[src/rtl/seq_detect_prog.sv]
// Runtime-programmable serial pattern detector with overlap control,
// input qualification, sticky config-error flag and saturating match counter.
module seq_detect_prog #(
  parameter int MAX_LEN = 8,
  parameter int CNT_W   = 8,
  localparam int LEN_W  = $clog2(MAX_LEN + 1)
) (
  input  logic               clk,
  input  logic               reset,
  input  logic               inp_bit,
  input  logic               inp_valid,
  input  logic               pat_load,
  input  logic [MAX_LEN-1:0] pat_value,
  input  logic [LEN_W-1:0]   pat_len,
  input  logic               overlap_en,
  input  logic               cnt_clr,
  output logic               seq_seen,
  output logic [CNT_W-1:0]   match_count,
  output logic               cfg_err
);

  localparam logic [LEN_W-1:0]   MAX_LEN_L   = LEN_W'(MAX_LEN);
  localparam logic [LEN_W-1:0]   DEF_LEN     = LEN_W'(4);
  localparam logic [MAX_LEN-1:0] DEF_PATTERN = {{(MAX_LEN-4){1'b0}}, 4'b1011};
  localparam logic [CNT_W-1:0]   CNT_MAX     = '1;

  logic [MAX_LEN-1:0] pat_q, pat_d;
  logic [LEN_W-1:0]   len_q, len_d;
  logic               ovl_q, ovl_d;
  // Only MAX_LEN-1 bits need storing: the newest bit arrives on the
  // same edge the comparison is made.
  logic [MAX_LEN-2:0] hist_q, hist_d;
  logic [LEN_W-1:0]   fill_q, fill_d;
  logic               seq_seen_q, seq_seen_d;
  logic [CNT_W-1:0]   cnt_q, cnt_d;
  logic               cfg_err_q, cfg_err_d;

  logic [MAX_LEN-1:0] len_mask;
  logic [MAX_LEN-1:0] hist_next;
  logic [LEN_W-1:0]   fill_next;
  logic               load_ok;
  logic               load_bad;
  logic               match;
  logic [CNT_W-1:0]   cnt_base;

  generate
    for (genvar gi = 0; gi < MAX_LEN; gi++) begin : g_mask
      assign len_mask[gi] = (LEN_W'(gi) < len_q);
    end
  endgenerate

  assign hist_next = {hist_q, inp_bit};
  assign fill_next = (fill_q == MAX_LEN_L) ? MAX_LEN_L : fill_q + LEN_W'(1);
  assign load_ok   = pat_load && (pat_len != '0) && (pat_len <= MAX_LEN_L);
  assign load_bad  = pat_load && !load_ok;

  always_comb begin
    pat_d      = pat_q;
    len_d      = len_q;
    ovl_d      = ovl_q;
    hist_d     = hist_q;
    fill_d     = fill_q;
    cfg_err_d  = cfg_err_q;
    match      = 1'b0;
    cnt_base   = cnt_q;
    cnt_d      = cnt_q;

    if (load_ok) begin
      pat_d  = pat_value;
      len_d  = pat_len;
      ovl_d  = overlap_en;
      hist_d = '0;
      fill_d = '0;
    end else if (inp_valid) begin
      match  = (fill_next >= len_q) &&
               (((hist_next ^ pat_q) & len_mask) == '0);
      hist_d = hist_next[MAX_LEN-2:0];
      // Non-overlap mode restarts the fill so the next match needs len fresh bits.
      fill_d = (match && !ovl_q) ? '0 : fill_next;
    end

    if (load_bad) begin
      cfg_err_d = 1'b1;
    end

    if (cnt_clr) begin
      cnt_base = '0;
    end
    cnt_d = (match && (cnt_base != CNT_MAX)) ? cnt_base + CNT_W'(1) : cnt_base;

    seq_seen_d = match;
  end

  always_ff @(posedge clk) begin
    if (reset) begin
      pat_q      <= DEF_PATTERN;
      len_q      <= DEF_LEN;
      ovl_q      <= 1'b1;
      hist_q     <= '0;
      fill_q     <= '0;
      seq_seen_q <= 1'b0;
      cnt_q      <= '0;
      cfg_err_q  <= 1'b0;
    end else begin
      pat_q      <= pat_d;
      len_q      <= len_d;
      ovl_q      <= ovl_d;
      hist_q     <= hist_d;
      fill_q     <= fill_d;
      seq_seen_q <= seq_seen_d;
      cnt_q      <= cnt_d;
      cfg_err_q  <= cfg_err_d;
    end
  end

  assign seq_seen    = seq_seen_q;
  assign match_count = cnt_q;
  assign cfg_err     = cfg_err_q;

endmodule
[config.mk]
export PLATFORM = asap7
export DESIGN_NAME = seq_detect_prog
export DESIGN_NICKNAME = d
export VERILOG_FILES = /design/src/rtl/seq_detect_prog.sv
export SDC_FILE = /design/constraint.sdc
export NUM_CORES = 1
export LEC_CHECK = 0
export BUFFER_PORTS_ARGS = -buffer_cell BUFx2_ASAP7_75t_R
export CORE_MARGIN = 1.2
export CORE_UTILIZATION = 55
export CORNER = TC
export DETAILED_ROUTE_END_ITERATION = 6
export PLACE_DENSITY = 0.78
export SLEW_MARGIN = 20
export SYNTH_ARGS = -nofsm -noshare
export SYNTH_HDL_FRONTEND = slang
export SYNTH_SLANG_ARGS = --single-unit
[constraint.sdc]
# times in ps, capacitances in fF
create_clock -name clk -period 570 [get_ports clk]
set_input_delay 28.5 -clock clk [delete_from_list [all_inputs] [get_ports clk]]
set_output_delay 28.5 -clock clk [all_outputs]
set_load 2 [all_outputs]
[asap7_excerpts/config.mk]
# Excerpt of asap7/config.mk
# A value set with ?= is a default, which the design's own settings replace.
export DONT_USE_CELLS          = *x1p*_ASAP7* *xp*_ASAP7*
export DONT_USE_CELLS          += SDF* ICG*
export IO_PLACER_H             ?= M4
export IO_PLACER_V             ?= M5
export MIN_ROUTING_LAYER       ?= M2
export MIN_CLK_ROUTING_LAYER   ?= M4
export MAX_ROUTING_LAYER       ?= M7
[asap7_excerpts/tech.lef]
# Excerpt of asap7/lef/asap7_tech_1x_201209.lef
LAYER M1
  TYPE ROUTING ;
  DIRECTION VERTICAL ;
  PITCH 0.036 ;
  WIDTH 0.018 ;
END M1
LAYER M2
  TYPE ROUTING ;
  DIRECTION HORIZONTAL ;
  WIDTH 0.018 ;
  PITCH 0.045 0.036 ;
END M2
LAYER M3
  TYPE ROUTING ;
  DIRECTION VERTICAL ;
  PITCH 0.036 ;
  WIDTH 0.018 ;
END M3
LAYER M4
  TYPE ROUTING ;
  DIRECTION HORIZONTAL ;
  PITCH 0.048 ;
  WIDTH 0.024 ;
END M4
LAYER M5
  TYPE ROUTING ;
  DIRECTION VERTICAL ;
  PITCH 0.048 ;
  WIDTH 0.024 ;
END M5
LAYER M6
  TYPE ROUTING ;
  DIRECTION HORIZONTAL ;
  PITCH 0.064 ;
  WIDTH 0.032 ;
END M6
LAYER M7
  TYPE ROUTING ;
  DIRECTION VERTICAL ;
  PITCH 0.064 ;
  WIDTH 0.032 ;
  TYPE ROUTING ;
  DIRECTION VERTICAL ;
END M7
# Excerpt of asap7/lef/asap7sc7p5t_28_R_1x_220121a.lef
SITE asap7sc7p5t
  CLASS CORE ;
  SIZE 0.054 BY 0.270 ;
END asap7sc7p5t
[asap7_excerpts/setRC.tcl]
# Excerpt of asap7/setRC.tcl
# Resistance in kohm and capacitance in fF, per um of wire. Final timing uses extracted values instead.
set_layer_rc -layer M2 -resistance 4.62311E-02 -capacitance 1.84542E-01
set_layer_rc -layer M3 -resistance 3.63251E-02 -capacitance 1.53955E-01
set_layer_rc -layer M4 -resistance 2.03083E-02 -capacitance 1.89434E-01
set_layer_rc -layer M5 -resistance 1.93005E-02 -capacitance 1.71593E-01
set_layer_rc -layer M6 -resistance 1.18619E-02 -capacitance 1.76146E-01
set_layer_rc -layer M7 -resistance 1.25311E-02 -capacitance 1.47030E-01
set_wire_rc -signal -resistance 3.23151E-02 -capacitance 1.73323E-01
set_wire_rc -clock -resistance 5.13971E-02 -capacitance 1.44549E-01
[asap7_excerpts/cells.lib]
/* An excerpt, not the whole library; the values are those that the flow read. Cells: for some kinds
   of gate, the type with the most total area after synthesis (run 1). Some cells of the worst setup
   path after layout (run 1) are included. Some of that path's arcs have their delay table, with
   only the index points near the path's slews and loads. Of an arc's conditions, only those that
   set its delay on the path are kept. All files have the units and conditions of the first.
   Everything else is left out. */
/* asap7/lib/NLDM/asap7sc7p5t_INVBUF_RVT_TT_nldm_220122.lib.gz */
library (asap7sc7p5t_INVBUF_RVT_TT_nldm_211120) {
  delay_model : table_lookup;
  capacitive_load_unit (1,ff);
  leakage_power_unit : "1pW";
  time_unit : "1ps";
  voltage_unit : "1V";
  nom_temperature : 25;
  nom_voltage : 0.7;
  operating_conditions (PVT_0P7V_25C) {
    process : 1;
    temperature : 25;
    voltage : 0.7;
  }
  cell (INVx1_ASAP7_75t_R) {
    area : 0.04374;
    leakage_power () {
      value : 51.1588;
    }
    pin (Y) {
      direction : output;
      function : "!A";
      max_capacitance : 46.08;
    }
    pin (A) {
      direction : input;
      capacitance : 0.619928;
    }
  }
}
/* asap7/lib/NLDM/asap7sc7p5t_OA_RVT_TT_nldm_211120.lib.gz */
library (asap7sc7p5t_OA_RVT_TT_nldm_211120) {
  lu_table_template (delay_template_7x7_x1) {
    variable_1 : input_net_transition;
    variable_2 : total_output_net_capacitance;
  }
  cell (OA211x2_ASAP7_75t_R) {
    area : 0.11664;
    leakage_power () {
      value : 158.446;
    }
    pin (Y) {
      direction : output;
      function : "(A1 * B * C) + (A2 * B * C)";
      max_capacitance : 92.16;
      timing () {
        related_pin : "B";
        timing_sense : positive_unate;
        timing_type : combinational;
        when : "(A1 * !A2 * C)";
        cell_rise (delay_template_7x7_x1) {
          index_1 ("80, 160");
          index_2 ("1.44, 2.88");
          values ( \
            "41.9264, 46.1961", \
            "51.2386, 55.7007" \
          );
        }
      }
    }
    pin (A1) {
      direction : input;
      capacitance : 0.488092;
    }
    pin (A2) {
      direction : input;
      capacitance : 0.516908;
    }
    pin (B) {
      direction : input;
      capacitance : 0.393812;
    }
    pin (C) {
      direction : input;
      capacitance : 0.404454;
    }
  }
}
/* asap7/lib/NLDM/asap7sc7p5t_SEQ_RVT_TT_nldm_220123.lib */
library (asap7sc7p5t_SEQ_RVT_TT_nldm_220123) {
  lu_table_template (delay_template_7x7) {
    variable_1 : input_net_transition;
    variable_2 : total_output_net_capacitance;
  }
  cell (DFFHQNx1_ASAP7_75t_R) {
    area : 0.2916;
    leakage_power () {
      value : 229.737;
    }
    pin (QN) {
      direction : output;
      function : "IQN";
      max_capacitance : 46.08;
      timing () {
        related_pin : "CLK";
        timing_sense : non_unate;
        timing_type : rising_edge;
        cell_rise (delay_template_7x7) {
          index_1 ("10, 20, 40");
          index_2 ("5.76, 11.52, 23.04");
          values ( \
            "74.7336, 98.3684, 144.016", \
            "77.9935, 101.628, 147.28", \
            "83.3979, 107.046, 152.682" \
          );
        }
      }
    }
    pin (CLK) {
      direction : input;
      capacitance : 0.474736;
    }
    pin (D) {
      direction : input;
      capacitance : 0.558822;
    }
    ff (IQN,IQNN) {
      clocked_on : "CLK";
      next_state : "!D";
    }
  }
}
/* asap7/lib/NLDM/asap7sc7p5t_SIMPLE_RVT_TT_nldm_211120.lib.gz */
library (asap7sc7p5t_SIMPLE_RVT_TT_nldm_211120) {
  lu_table_template (delay_template_7x7_x1) {
    variable_1 : input_net_transition;
    variable_2 : total_output_net_capacitance;
  }
  cell (AND5x2_ASAP7_75t_R) {
    area : 0.2916;
    pin (Y) {
      direction : output;
      function : "(A * B * C * D * E)";
      max_capacitance : 368.64;
      timing () {
        related_pin : "A";
        timing_sense : positive_unate;
        timing_type : combinational;
        cell_rise (delay_template_7x7_x1) {
          index_1 ("5, 10, 20");
          index_2 ("5.76, 11.52, 23.04");
          values ( \
            "40.812, 53.9419, 77.7429", \
            "41.8915, 55.0147, 78.7734", \
            "44.4316, 57.5527, 81.3121" \
          );
        }
      }
    }
    pin (A) {
      direction : input;
      capacitance : 0.997415;
    }
    pin (B) {
      direction : input;
      capacitance : 0.948971;
    }
    pin (C) {
      direction : input;
      capacitance : 0.977818;
    }
    pin (D) {
      direction : input;
      capacitance : 0.947618;
    }
    pin (E) {
      direction : input;
      capacitance : 0.934934;
    }
  }
  cell (NAND2x1_ASAP7_75t_R) {
    area : 0.08748;
    leakage_power () {
      value : 91.2355;
    }
    pin (Y) {
      direction : output;
      function : "(!A) + (!B)";
      max_capacitance : 46.08;
      timing () {
        related_pin : "A";
        timing_sense : negative_unate;
        timing_type : combinational;
        cell_rise (delay_template_7x7_x1) {
          index_1 ("10, 20");
          index_2 ("0.72, 1.44");
          values ( \
            "12.0925, 15.154", \
            "15.7507, 18.7545" \
          );
        }
      }
    }
    pin (A) {
      direction : input;
      capacitance : 0.990183;
    }
    pin (B) {
      direction : input;
      capacitance : 0.990331;
    }
  }
  cell (NAND2x2_ASAP7_75t_R) {
    area : 0.1458;
    pin (Y) {
      direction : output;
      function : "(!A) + (!B)";
      max_capacitance : 92.16;
      timing () {
        related_pin : "B";
        timing_sense : negative_unate;
        timing_type : combinational;
        cell_fall (delay_template_7x7_x1) {
          index_1 ("20, 40");
          index_2 ("1.44, 2.88, 5.76");
          values ( \
            "10.3667, 13.2746, 17.8812", \
            "13.0418, 17.0663, 23.338" \
          );
        }
      }
    }
    pin (A) {
      direction : input;
      capacitance : 1.92205;
    }
    pin (B) {
      direction : input;
      capacitance : 2.03952;
    }
  }
  cell (OR5x1_ASAP7_75t_R) {
    area : 0.11664;
    pin (Y) {
      direction : output;
      function : "(A) + (B) + (C) + (D) + (E)";
      max_capacitance : 46.08;
      timing () {
        related_pin : "E";
        timing_sense : positive_unate;
        timing_type : combinational;
        cell_fall (delay_template_7x7_x1) {
          index_1 ("10, 20, 40");
          index_2 ("0.72, 1.44, 2.88");
          values ( \
            "46.5301, 51.051, 58.3369", \
            "48.4148, 52.9409, 60.2208", \
            "51.6454, 56.1852, 63.4548" \
          );
        }
      }
    }
    pin (A) {
      direction : input;
      capacitance : 0.516661;
    }
    pin (B) {
      direction : input;
      capacitance : 0.469667;
    }
    pin (C) {
      direction : input;
      capacitance : 0.468006;
    }
    pin (D) {
      direction : input;
      capacitance : 0.468636;
    }
    pin (E) {
      direction : input;
      capacitance : 0.505944;
    }
  }
}
* Yosys cells after proc, flatten, opt, wreduce, memory -nomap -nowiden *
Index checks and enable logic that the tools add are counted.

word-level totals
  register bits after elaboration = 34
  logic and storage cells = 41

operators by class
  add/sub/neg operators = 2
  $lt $le $gt $ge = 10
  equal/unequal tests = 2
  muxes and demuxes = 6
  bitwise logic cells = 2
  reduce and logical (&&, ||, !) cells = 11

operators by type and width
  operator                                                    count
  less-than comparator 3 x 4 -> 1 bit (first input constant)  4
  2-to-1 mux 8 bit                                            2
  adder 8 x 1 -> 8 bit (second input constant)                1
  bitwise AND 8 bit                                           1
  zero test 8 bit                                             1
  less-than comparator 1 x 4 -> 1 bit (first input constant)  2
  less-than comparator 2 x 4 -> 1 bit (first input constant)  2
  2-to-1 mux 4 bit                                            2
  inequality test 8 bit (second input constant)               1
  XOR 8 bit                                                   1
  logical AND 1 bit                                           6
  adder 4 x 1 -> 4 bit (second input constant)                1
  equality test 4 bit (second input constant)                 1
  >= comparator 4 bit                                         1
  <= comparator 4 bit (second input constant)                 1
  nonzero test 4 bit                                          1
  zero test 1 bit                                             2
  2-to-1 mux 1 bit                                            2
  OR reduction 2 bit                                          1

* Depth between registers and ports, before layout *
Gate-level depths: netlist (run 1).

  depth after elaboration = 8
  gate-level depth with buffers = 8
  mapped depth without buffers = 7

* Worst setup path before layout (run 1) *
OpenSTA, ideal clock, no wires.

  path kind = register -> register
  start = register cnt_q[0], in the netlist match_count[0]
  end = register cnt_q[4], in the netlist match_count[4]
  data arrival time = 286.8 ps
  data required time = 552.3 ps
  setup slack = 265.5 ps
  cell stages (with the launch flop) = 8
  buffers on the path = 0
  period minus slack after synthesis = 304.5 ps
  cells stage by stage = DFFHQNx1 -> OR5x1 -> OR4x1 -> AND2x2 -> AND5x2 -> NAND2x2 -> OA211x2 -> OA21x2

on the way
  word-level cells in the longest chain between the ends = 4
  elaborated cells on any way between the ends = 5
  those cells by class = add/sub: 1; eq/ne: 1; mux: 2; reduce/logical: 1

ends and longest elaborated chain
  item                                                          RTL line  source
  from (decl)                                                   35        logic [CNT_W-1:0] cnt_q, cnt_d;
  from (signal assigned)                                        111       cnt_q <= cnt_d;
  2-to-1 mux 8 bit (*)                                          86        if (cnt_clr) begin
  branches (longest 2 deep; another with adder 8 x 1 -> 8 bit)  n/a
  2-to-1 mux 8 bit (*)                                          89        cnt_d = (match && (cnt_base != CNT_MAX)) ? cnt_base + CNT_W'(1) : cnt_base;

Every way passes the cells marked *.
A chain may end at the register's enable or synchronous reset.

* Worst setup path after layout (run 1) *
  start = register len_q[2]
  end = register cnt_q[7], in the netlist match_count[7]

on the way
  word-level cells in the longest chain between the ends = 8
  elaborated cells on any way between the ends = 16
  those cells by class = order compare: 9; mux: 3; bitwise: 1; reduce/logical: 3

ends and longest elaborated chain
  item                                                               RTL line  source
  from (decl)                                                        28        logic [LEN_W-1:0] len_q, len_d;
  from (signal assigned)                                             106       len_q <= len_d;
  less-than comparator 1 x 4 -> 1 bit, or another cell as far along  48        assign len_mask[gi] = (LEN_W'(gi) < len_q);
  bitwise AND 8 bit                                                  76        (((hist_next ^ pat_q) & len_mask) == '0);
  zero test 8 bit                                                    76
  logical AND 1 bit (*)                                              75        match = (fill_next >= len_q) &&
  2-to-1 mux 1 bit (*)                                               74        end else if (inp_valid) begin
  2-to-1 mux 1 bit (*)                                               68        if (load_ok) begin
  logical AND 1 bit (*)                                              89
  2-to-1 mux 8 bit (*)                                               89

Every way passes the cells marked *; elsewhere a longest branch is shown, timed or not.

* Cells and area after synthesis (run 1), for the excerpt's cell types *
instances and area
  cell              count  area of all instances (um2)
  DFFHQNx1          34     9.914
  NAND2x1           24     2.100
  OA211x2           18     2.100
  INVx1             28     1.225
  AND5x2            1      0.292
  OR5x1             2      0.233
  NAND2x2           1      0.146
  other types (23)  112    12.116
  all cells         220    28.125

* Worst setup path after layout (run 1), arc by arc *
With extracted wires. A load is pins plus wire; the timer also models wire resistance, so a delay can differ from the table's value at that load.

start of the path
  path kind = register -> register
  launch clock arrival = 50.8 ps

arc by arc
  cell      timing arc  edges         input wire delay (ps)  input transition (ps)  fanout  load capacitance (fF)  arc delay (ps)  arrival at the output (ps)
  DFFHQNx1  CLK to QN   rise to rise  0.0                    30.4                   12      10.82                  101.0           151.8
  OA211x2   B to Y      rise to rise  0.4                    107.9                  1       0.63                   42.7            194.9
  OA222x2   B1 to Y     rise to rise  0.0                    12.8                   1       0.69                   32.9            227.9
  OA21x2    B to Y      rise to rise  0.1                    13.0                   2       1.81                   24.5            252.4
  AND5x2    A to Y      rise to rise  0.2                    13.8                   4       4.06                   38.8            291.5
  NAND2x2   B to Y      rise to fall  0.4                    29.7                   6       4.86                   18.6            310.5
  OR5x1     E to Y      fall to fall  0.6                    26.9                   1       0.98                   51.2            362.2
  NAND2x1   A to Y      fall to rise  0.0                    18.1                   1       0.59                   14.5            376.8

at the end point
  data arrival time = 376.9 ps
  data required time = 609.2 ps
  setup slack = 232.3 ps

==> run_results.csv, run 1 <==
group,metric,value,unit
placement,place_congestion,0.5214,
timing,period_needed,337.7,ps
power_and_ir_drop,peakVddDrop,0.0008848,V
job,cap_violations,0,
clock_network,cts_tree,"built",
die,die_h,9.550,um
clock_network,cts_buffer_depth,2,
timing,worst_clock_skew,4.931,ps
clock_network,clk_latency,52,ps
timing,finalCritPeriodShare,59.24,%
final_layout,layout_common_cells,"34 x DFFHQNx1, 34 x BUFx2, 28 x INVx1, 24 x NAND2x1, 18 x OA211x2",
clock_network,ctsHoldBuffers,0,
detailed_routing,first_pass_iters,4,
setup_path,crit_fanout,12,
synth,synth_cell_type_count,30,
final_layout,fin_area,31.35,um^2
die,dieArea,91.20,um^2
setup_path,cpMaxStageDelayCell,"DFFHQNx1",
clock_network,root_buffer,"BUFx2",
synth,netlist_area,28.13,um^2
setup_path,end_kind,"flip-flop",
die,rows,25,
grt,grt_usage,6.704,%
placement,io_buffers,28,
final_layout,area_growth,11.46,%
setup_path,startpoint_type,"flip-flop",
setup_path,worstPathCellList,"OA211x2, OA222x2, OA21x2, AND5x2, NAND2x2, OR5x1, NAND2x1",
timing,finalSetupViolCount,0,
clock_network,post-cts-setup-buffers,0,
synth,ys_ff_latch,34,
detailed_routing,drt_iter0_markers,18,
placement,dpl_cell_area,30.59,um^2
power_and_ir_drop,powerDensity,4690,mW/mm^2
clock_network,htreeDepth,2,
grt,grt_max_degree,26,
final_layout,diodes,0,
power_and_ir_drop,p_leak,0.02726,uW
grt,grt_pass1_vias,1765,
synth,seq_area_frac_synth,35.25,%
final_layout,drive_gt1_share,40.74,%
placement,hpwl,357.4,um
synth,syn_area_per_cell,0.1278,um^2
synth,synth_cells,220,
setup_path,critical_path_required,609,ps
timing,slew_headroom,38.38,%
detailed_routing,wl,469,um
die,start_util,58.90,%
timing,fmax,2961,MHz
detailed_routing,wire_per_inst,1.601,um
clock_network,clkTransAtPathRegs,32,ps
clock_network,post_cts_resized,0,
timing,hold_viol_final,0,
synth,synthTopCellsByArea,"DFFHQNx1 35%, NAND2x1 7.5%, OA211x2 7.5%",
die,die_width,9.550,um
timing,grt_setup_unrepaired,"false",
detailed_routing,vias,1913,
timing,setup_tns,0,ps
setup_path,r2r_slack,232,ps
grt,grt_pass1_wl,783,um
synth,synth_top_area_share,35.25,%
die,io-pin-count,29,
grt,grt-ovfl-total,0,
synth,syn_nets,239,
synth,yosysWarnings,1,
synth,yosys.area.top_type,"DFFHQNx1",
timing,maxSlewViolCount,0,
setup_path,crit_type,"flip-flop to flip-flop",
setup_path,arrival,377,ps
final_layout,final_nets,261,
hold_path,min_path_type,"input pin to flip-flop",
outcome,status,"complete, no violations",
final_layout,n_fill_cell,275,
clock_network,clock-sinks,34,
detailed_routing,vias_per_cell,6.529,
die,core,47.75,um^2
detailed_routing,drc,0,
setup_path,cpPeakStageDelay,101,ps
timing,worst_pin_slew,197.2,ps
detailed_routing,antenna_left,0,
clock_network,cts_buffers,5,
[per-layer routing]
| metal | global-route usage, % | part of all wire, % | wire length, um | vias up |
|---|---|---|---|---|
| M1 | - | - | - | 795 |
| M2 | 14.54 | 42 | 195 | 1012 |
| M3 | 12.85 | 47 | 219 | 88 |
| M4 | 2.785 | 7.9 | 37 | 18 |
| M5 | 2.517 | 3.6 | 17 | 0 |
| M6 | 0 | 0 | 0 | 0 |
| M7 | 0 | 0 | 0 | - |
[power breakdown]
group	total [uW]	switching, uW	internal, uW
clock	44.8	23.6	21.1
combinational	24.0	10.7	13.2
sequential	78.3	4.19	74.1
total	147	38.5	108
[registers in the layout (all words and copies together), names as in the netlist]
| register | cells |
|---|---|
| cfg_err | 1 |
| fill_q | 4 |
| hist_q | 7 |
| len_q | 4 |
| match_count | 8 |
| ovl_q | 1 |
| pat_q | 8 |
| seq_seen | 1 |
[final cells by class]
cell class	instances	area, um^2	share of cell area (%)
multi-input cells	145	15.95	50.88
repair buffers	28	2.041	6.512
well taps	50	1.458	4.651
clock buffers	8	0.7582	2.419
flip-flops and latches	34	9.914	31.63
inverters	28	1.225	3.907
[final timing paths]
check / from / end / depth (start not counted)
worst max-delay path: len_q[2] / match_count[7] / 7
worst min-delay path: pat_value[4] / pat_q[4] / 2
worst max register to register: len_q[2] / match_count[7] / 7
worst min register to register: match_count[7] / match_count[7] / 2
[metrics by stage]
stage	hold slack [ps]	setup slack [ps]	cells	util, %	total power [uW]
finish	4.041	232.3	293	65.65	147.0
global route	0.2446	222.1	293	65.65	150.8
CTS	2.615	231.9	293	65.65	147.4
detailed placement	64.38	195.6	285	64.06	105.2
global placement	63.73	196.7	285	64.06	105.2
floorplan	47.64	265.5	220	-	102.0
[cell families after synthesis]
kind of cell	count (synthesis)	synth area share, %
DFF	34	35.25
AOI/OAI and AO/OA	51	21.72
and+or+nand+nor	82	27.99
xor gates and xnor gates	12	6.998
buffers and inverters	41	8.035
[synthesized netlist by cell type]
library cell and n:
AND2x2 12, AND3x1 7, AND4x1 7, AND5x2 1, AO21x1 11, AO22x1 1, AO32x1 4, AOI22x1 2
BUFx2 11, BUFx3 1, BUFx6f 1, DFFHQNx1 34, INVx1 28, NAND2x1 24, NAND2x2 1, NAND3x1 2
NOR2x1 7, NOR3x1 1, OA211x2 18, OA21x2 8, OA222x2 2, OA31x2 4, OAI21x1 1, OR2x2 8
OR3x1 6, OR4x1 4, OR5x1 2, XNOR2x1 3, XNOR2x2 5, XOR2x2 4
[critical path, delay by kind of cell, from the launching register on]
| family | cells | cell delay [ps] |
|---|---|---|
| DFF | 1 | 101 |
| and+or+nand+nor | 4 | 123 |
| AOI/OAI and AO/OA | 3 | 100 |
Power figures use the tool's default switching activity.
==> inputs of run 2 (changes only) <==
Clock period 570 ps to 334 ps, I/O delays scaled along.
==> run_results.csv, run 2 (synthesis results as in run 1) <==
group,metric,value,unit
power_and_ir_drop,power,250.2,uW
final_layout,area_growth,16.02,%
timing,finalCritPeriodShare,95.97,%
final_layout,n_fill_cell,237,
power_and_ir_drop,p_sw_share,26.79,%
detailed_routing,drc,0,
placement,place_congestion,0.5498,
clock_network,clock-sinks,34,
timing,slew_headroom,70.10,%
detailed_routing,antenna_left,0,
setup_path,critPathLaunch,"fill_q[1]",
clock_network,post-cts-setup-buffers,0,
setup_path,crit_fanout,9,
final_layout,layout_common_cells,"44 x BUFx2, 34 x DFFHQNx1, 28 x INVx1, 24 x NAND2x1, 18 x OA211x2",
grt,grt_usage,7.183,%
detailed_routing,vias_per_cell,6.623,
grt,grt_pass1_wl,837,um
setup_path,arrival,361,ps
power_and_ir_drop,powerDensity,7667,mW/mm^2
clock_network,clkTransAtPathRegs,33,ps
setup_path,end_kind,"flip-flop",
detailed_routing,vias,2053,
job,cap_violations,0,
placement,io_buffers,28,
timing,worst_clock_skew,4.752,ps
timing,grt_setup_unrepaired,"false",
clock_network,cts_tree,"built",
clock_network,cts_buffers,5,
placement,dp.cells,291,
grt,grt_pass1_vias,1910,
setup_path,crit_type,"flip-flop to flip-flop",
timing,maxSlewViolCount,0,
power_and_ir_drop,peakVddDrop,0.002175,V
power_and_ir_drop,switchingPower,67.03,uW
outcome,status,"complete, no violations",
placement,hpwl,374.1,um
power_and_ir_drop,p_seq_share,52.9,%
die,die_width,9.550,um
setup_path,reg2reg_from,"fill_q[1]",
clock_network,clk_latency,52,ps
detailed_routing,drt_iter0_markers,53,
hold_path,holdCritStartpoint,"pat_value[3]",
die,start_util,58.90,%
die,die_h,9.550,um
die,io-pin-count,29,
die,rows,25,
power_and_ir_drop,p_int,183.1,uW
timing,worst_pin_slew,95.67,ps
final_layout,instances_no_fill,310,
timing,setup_tns,0,ps
grt,grt-ovfl-total,0,
final_layout,final_nets,278,
hold_path,min_path_type,"input pin to flip-flop",
power_and_ir_drop,combinationalPowerShare,18.2,%
die,core,47.75,um^2
die,dieArea,91.20,um^2
final_layout,drive_gt1_share,44.62,%
grt,grt_max_degree,24,
power_and_ir_drop,p_leak,0.02893,uW
final_layout,mostFrequentLayoutCell,"BUFx2",
power_and_ir_drop,clkPwrFrac,28.8,%
detailed_routing,first_pass_iters,3,
final_layout,diodes,0,
clock_network,root_buffer,"BUFx2",
timing,finalSetupViolCount,0,
timing,hold_viol_final,0,
timing,fmax,3120,MHz
clock_network,cts_buffer_depth,2,
setup_path,startpoint_type,"flip-flop",
clock_network,htreeDepth,2,
detailed_routing,wire_per_inst,1.594,um
setup_path,critical_path_required,375,ps
setup_path,r2r_slack,13,ps
detailed_routing,wl,494,um
timing,period_needed,320.6,ps
==> run 2: final timing paths <==
| path | end | cells after the start |
|---|---|---|
| worst max-delay path | match_count[2] | 7 |
| worst min-delay path | pat_q[3] | 3 |
| worst max register to register | match_count[2] | 7 |
| worst min register to register | match_count[7] | 2 |
==> run 2: final cells by class <==
class	count	area, um^2	share of cell area [%]
repair buffers	45	3.368	10.32
well taps	50	1.458	4.468
inverters	28	1.225	3.753
flip-flops and latches	34	9.914	30.38
clock buffers	8	0.7144	2.189
multi-input cells	145	15.95	48.88
==> run 2: what timing repair did <==
item                      CTS  global route
gates resized for setup     0             0
hold endpoints to repair   16             0
hold buffers               11             0
==> run 2: power by group through the flow <==
stage	clock, uW	combinational (uW)	sequential (uW)
after CTS	72.9	45.6	132
after global placement	0	43.1	138
after global routing	76.2	48.1	133
after floorplan	0	38.8	135
final	72.1	45.6	132
after detailed placement	0	43.3	138
==> run 2: worst max-delay path, stage by stage, from the launching register on <==
cell      delay, ps
DFFHQNx1         84
INVx1            35
OA21x2           33
OA222x2          32
AOI22x1          34
AND3x1           45
XNOR2x1          25
AND2x2           22
==> run 2: metrics by stage <==
| stage | cell area (um^2) | setup WS [ps] | utilization [%] | hold WS (ps) |
|---|---|---|---|---|
| final | 32.63 | 13.45 | 68.34 | 2.337 |
| after global routing | 32.63 | 3.294 | 68.34 | 0.3920 |
| after CTS | 32.63 | 13.49 | 68.34 | 1.873 |
| after detailed placement | 31.11 | 15.81 | 65.16 | 51.84 |
| after global placement | 31.11 | 19.64 | 65.16 | 51.84 |
| after floorplan | 28.12 | 29.55 | - | 35.84 |
==> run 2: metal layers <==
metal	vias to the layer above	global-route usage [%]	part of all wire, %	wire [um]
M5	0	2.327	3.2	16
M2	1099	15.76	38	189
M4	16	3.105	11	52
M7	-	0	0	0
M6	0	0	0	0
M3	109	13.80	48	235
M1	829	-	-	-
==> inputs of run 3 (changes only) <==
Settings changed: CTS_CLUSTER_SIZE set to 24.
Clock period 334 ps to 320 ps, I/O delays scaled along.
==> run_results.csv, run 3 (synthesis results as in run 1) <==
group,metric,value,unit
grt,grt_usage,7.314,%
die,io-pin-count,29,
detailed_routing,antenna_left,0,
die,rows,25,
die,die_width,9.550,um
placement,io_buffers,28,
outcome,status,"complete, no violations",
clock_network,cts_buffers,5,
setup_path,critical_path_required,359,ps
setup_path,worst-r2r-cell-count,8,
timing,fmax,3249,MHz
detailed_routing,vias,2060,
final_layout,area_growth,20.79,%
clock_network,cts_tree,"built",
final_layout,diodes,0,
clock_network,clkTransAtPathRegs,30,ps
final_layout,fin_util,71.15,%
timing,fin_ws,12.24,ps
setup_path,r2r_end,"match_count[5]",
timing,setup_tns,0,ps
grt,grt_pass1_vias,1997,
clock_network,root_buffer,"BUFx2",
final_layout,drive_gt1_share,47.83,%
hold_path,holdCritStartpoint,"pat_value[3]",
clock_network,post-cts-setup-buffers,0,
timing,grt_setup_unrepaired,"false",
placement,place_congestion,0.5445,
setup_path,cpMaxStageDelayCell,"DFFHQNx1",
placement,hpwl,396,um
setup_path,reg2reg_from,"fill_q[2]",
job,cap_violations,0,
timing,worst_clock_skew,3.360,ps
detailed_routing,drt_iter0_markers,17,
grt,grt_max_degree,21,
power_and_ir_drop,p_leak,0.03201,uW
setup_path,crit_type,"flip-flop to flip-flop",
power_and_ir_drop,powerDensity,7341,mW/mm^2
die,start_util,58.90,%
clock_network,clock-sinks,34,
detailed_routing,wl,496,um
final_layout,n_fill_cell,251,
grt,grt-ovfl-total,0,
detailed_routing,drc,0,
setup_path,crit_fanout,4,
setup_path,r2r_slack,12,ps
die,die_h,9.550,um
setup_path,cpPeakStageDelay,69,ps
hold_path,min_delay_worst_endpoint,"pat_q[3]",
detailed_routing,wire_per_inst,1.521,um
detailed_routing,first_pass_iters,4,
timing,finalSetupViolCount,0,
detailed_routing,vias_per_cell,6.319,
timing,maxSlewViolCount,0,
final_layout,mostFrequentLayoutCell,"BUFx2",
clock_network,htreeDepth,2,
timing,finalCritPeriodShare,96.18,%
setup_path,worstPathCellList,"BUFx3, OA211x2, INVx1, AO21x1, AND5x2, AND2x2, AND4x1, OA21x2",
setup_path,arrival,347,ps
die,core,47.75,um^2
die,dieArea,91.20,um^2
timing,worst_pin_slew,90.83,ps
grt,grt_pass1_wl,860,um
hold_path,min_delay_path_depth,3,
setup_path,end_kind,"flip-flop",
timing,period_needed,307.8,ps
clock_network,clk_latency,50,ps
timing,slew_headroom,71.62,%
clock_network,cts_buffer_depth,2,
power_and_ir_drop,power,249.4,uW
hold_path,min_path_type,"input pin to flip-flop",
placement,dp_slack,13.01,ps
setup_path,startpoint_type,"flip-flop",
power_and_ir_drop,peakVddDrop,0.001819,V
final_layout,final_nets,295,
timing,hold_viol_final,0,
final_layout,layout_common_cells,"46 x BUFx2, 34 x DFFHQNx1, 28 x INVx1, 24 x NAND2x1, 22 x BUFx3",
==> run 3: cell types whose count changed in the layout (fill, tap and decap cells not counted), sizes merged <==
cell  change
BUF      +16
==> run 3: repair_timing <==
action,in CTS,in global routing
gates resized for setup,0,0
hold endpoints to repair,15,0
hold buffers,11,0
endpoints found under the setup margin,0,0
==> run 3: how the worst max path moves through the flow <==
stage,start,cells past startpoint,to,slack [ps]
6_report,fill_q[2],8,match_count[5],12
5_1_grt,len_q[2],8,fill_q[1],4
4_1_cts,len_q[2],8,fill_q[1],13
3_5_place_dp,len_q[2],7,match_count[5],13
3_3_place_gp,len_q[2],7,match_count[5],17
2_1_floorplan,match_count[0],7,match_count[4],16
==> run 3: worst max-delay path: cells and delay by family, from the launching register on <==
kind | cells | cell delay [ps]
simple gates | 3 | 111
flops | 1 | 69
buf+inv | 2 | 38
compound gates | 3 | 78
==> run 3: final cells by class <==
type	count	area [um^2]	share of cell area, %
Timing Repair Buffer	62	4.913	14.46
Multi-Input combinational cell	145	15.95	46.95
Tap cell	50	1.458	4.292
Clock buffer	7	0.5103	1.502
Sequential cell	34	9.914	29.18
Inverter	28	1.225	3.605
==> run 3: metal layers <==
| layer | vias to the layer above | GRT usage (%) | part of all wire, % | wire length [um] |
|---|---|---|---|---|
| M7 | - | 0 | 0 | 0 |
| M6 | 0 | 0 | 0 | 0 |
| M5 | 0 | 2.564 | 3.4 | 17 |
| M4 | 17 | 2.557 | 9.1 | 45 |
| M3 | 97 | 14.53 | 49 | 241 |
| M2 | 1083 | 15.87 | 39 | 192 |
| M1 | 863 | - | - | - |
==> run 3: through the flow <==
stage               instances  cell area [um^2]  hold WS [ps]
detailed placement        308             32.66         51.86
global route              326             33.97         2.851
global placement          308             32.66         51.69
finish                    326             33.97         5.051
CTS                       326             33.97         3.821
floorplan                 220             28.12         35.14
==> run 3: power breakdown <==
group | switching, uW | internal [uW]
Sequential | 5.49 | 132
Clock | 38.5 | 22.1
Combinational | 22.6 | 28.6
Total | 66.6 | 183
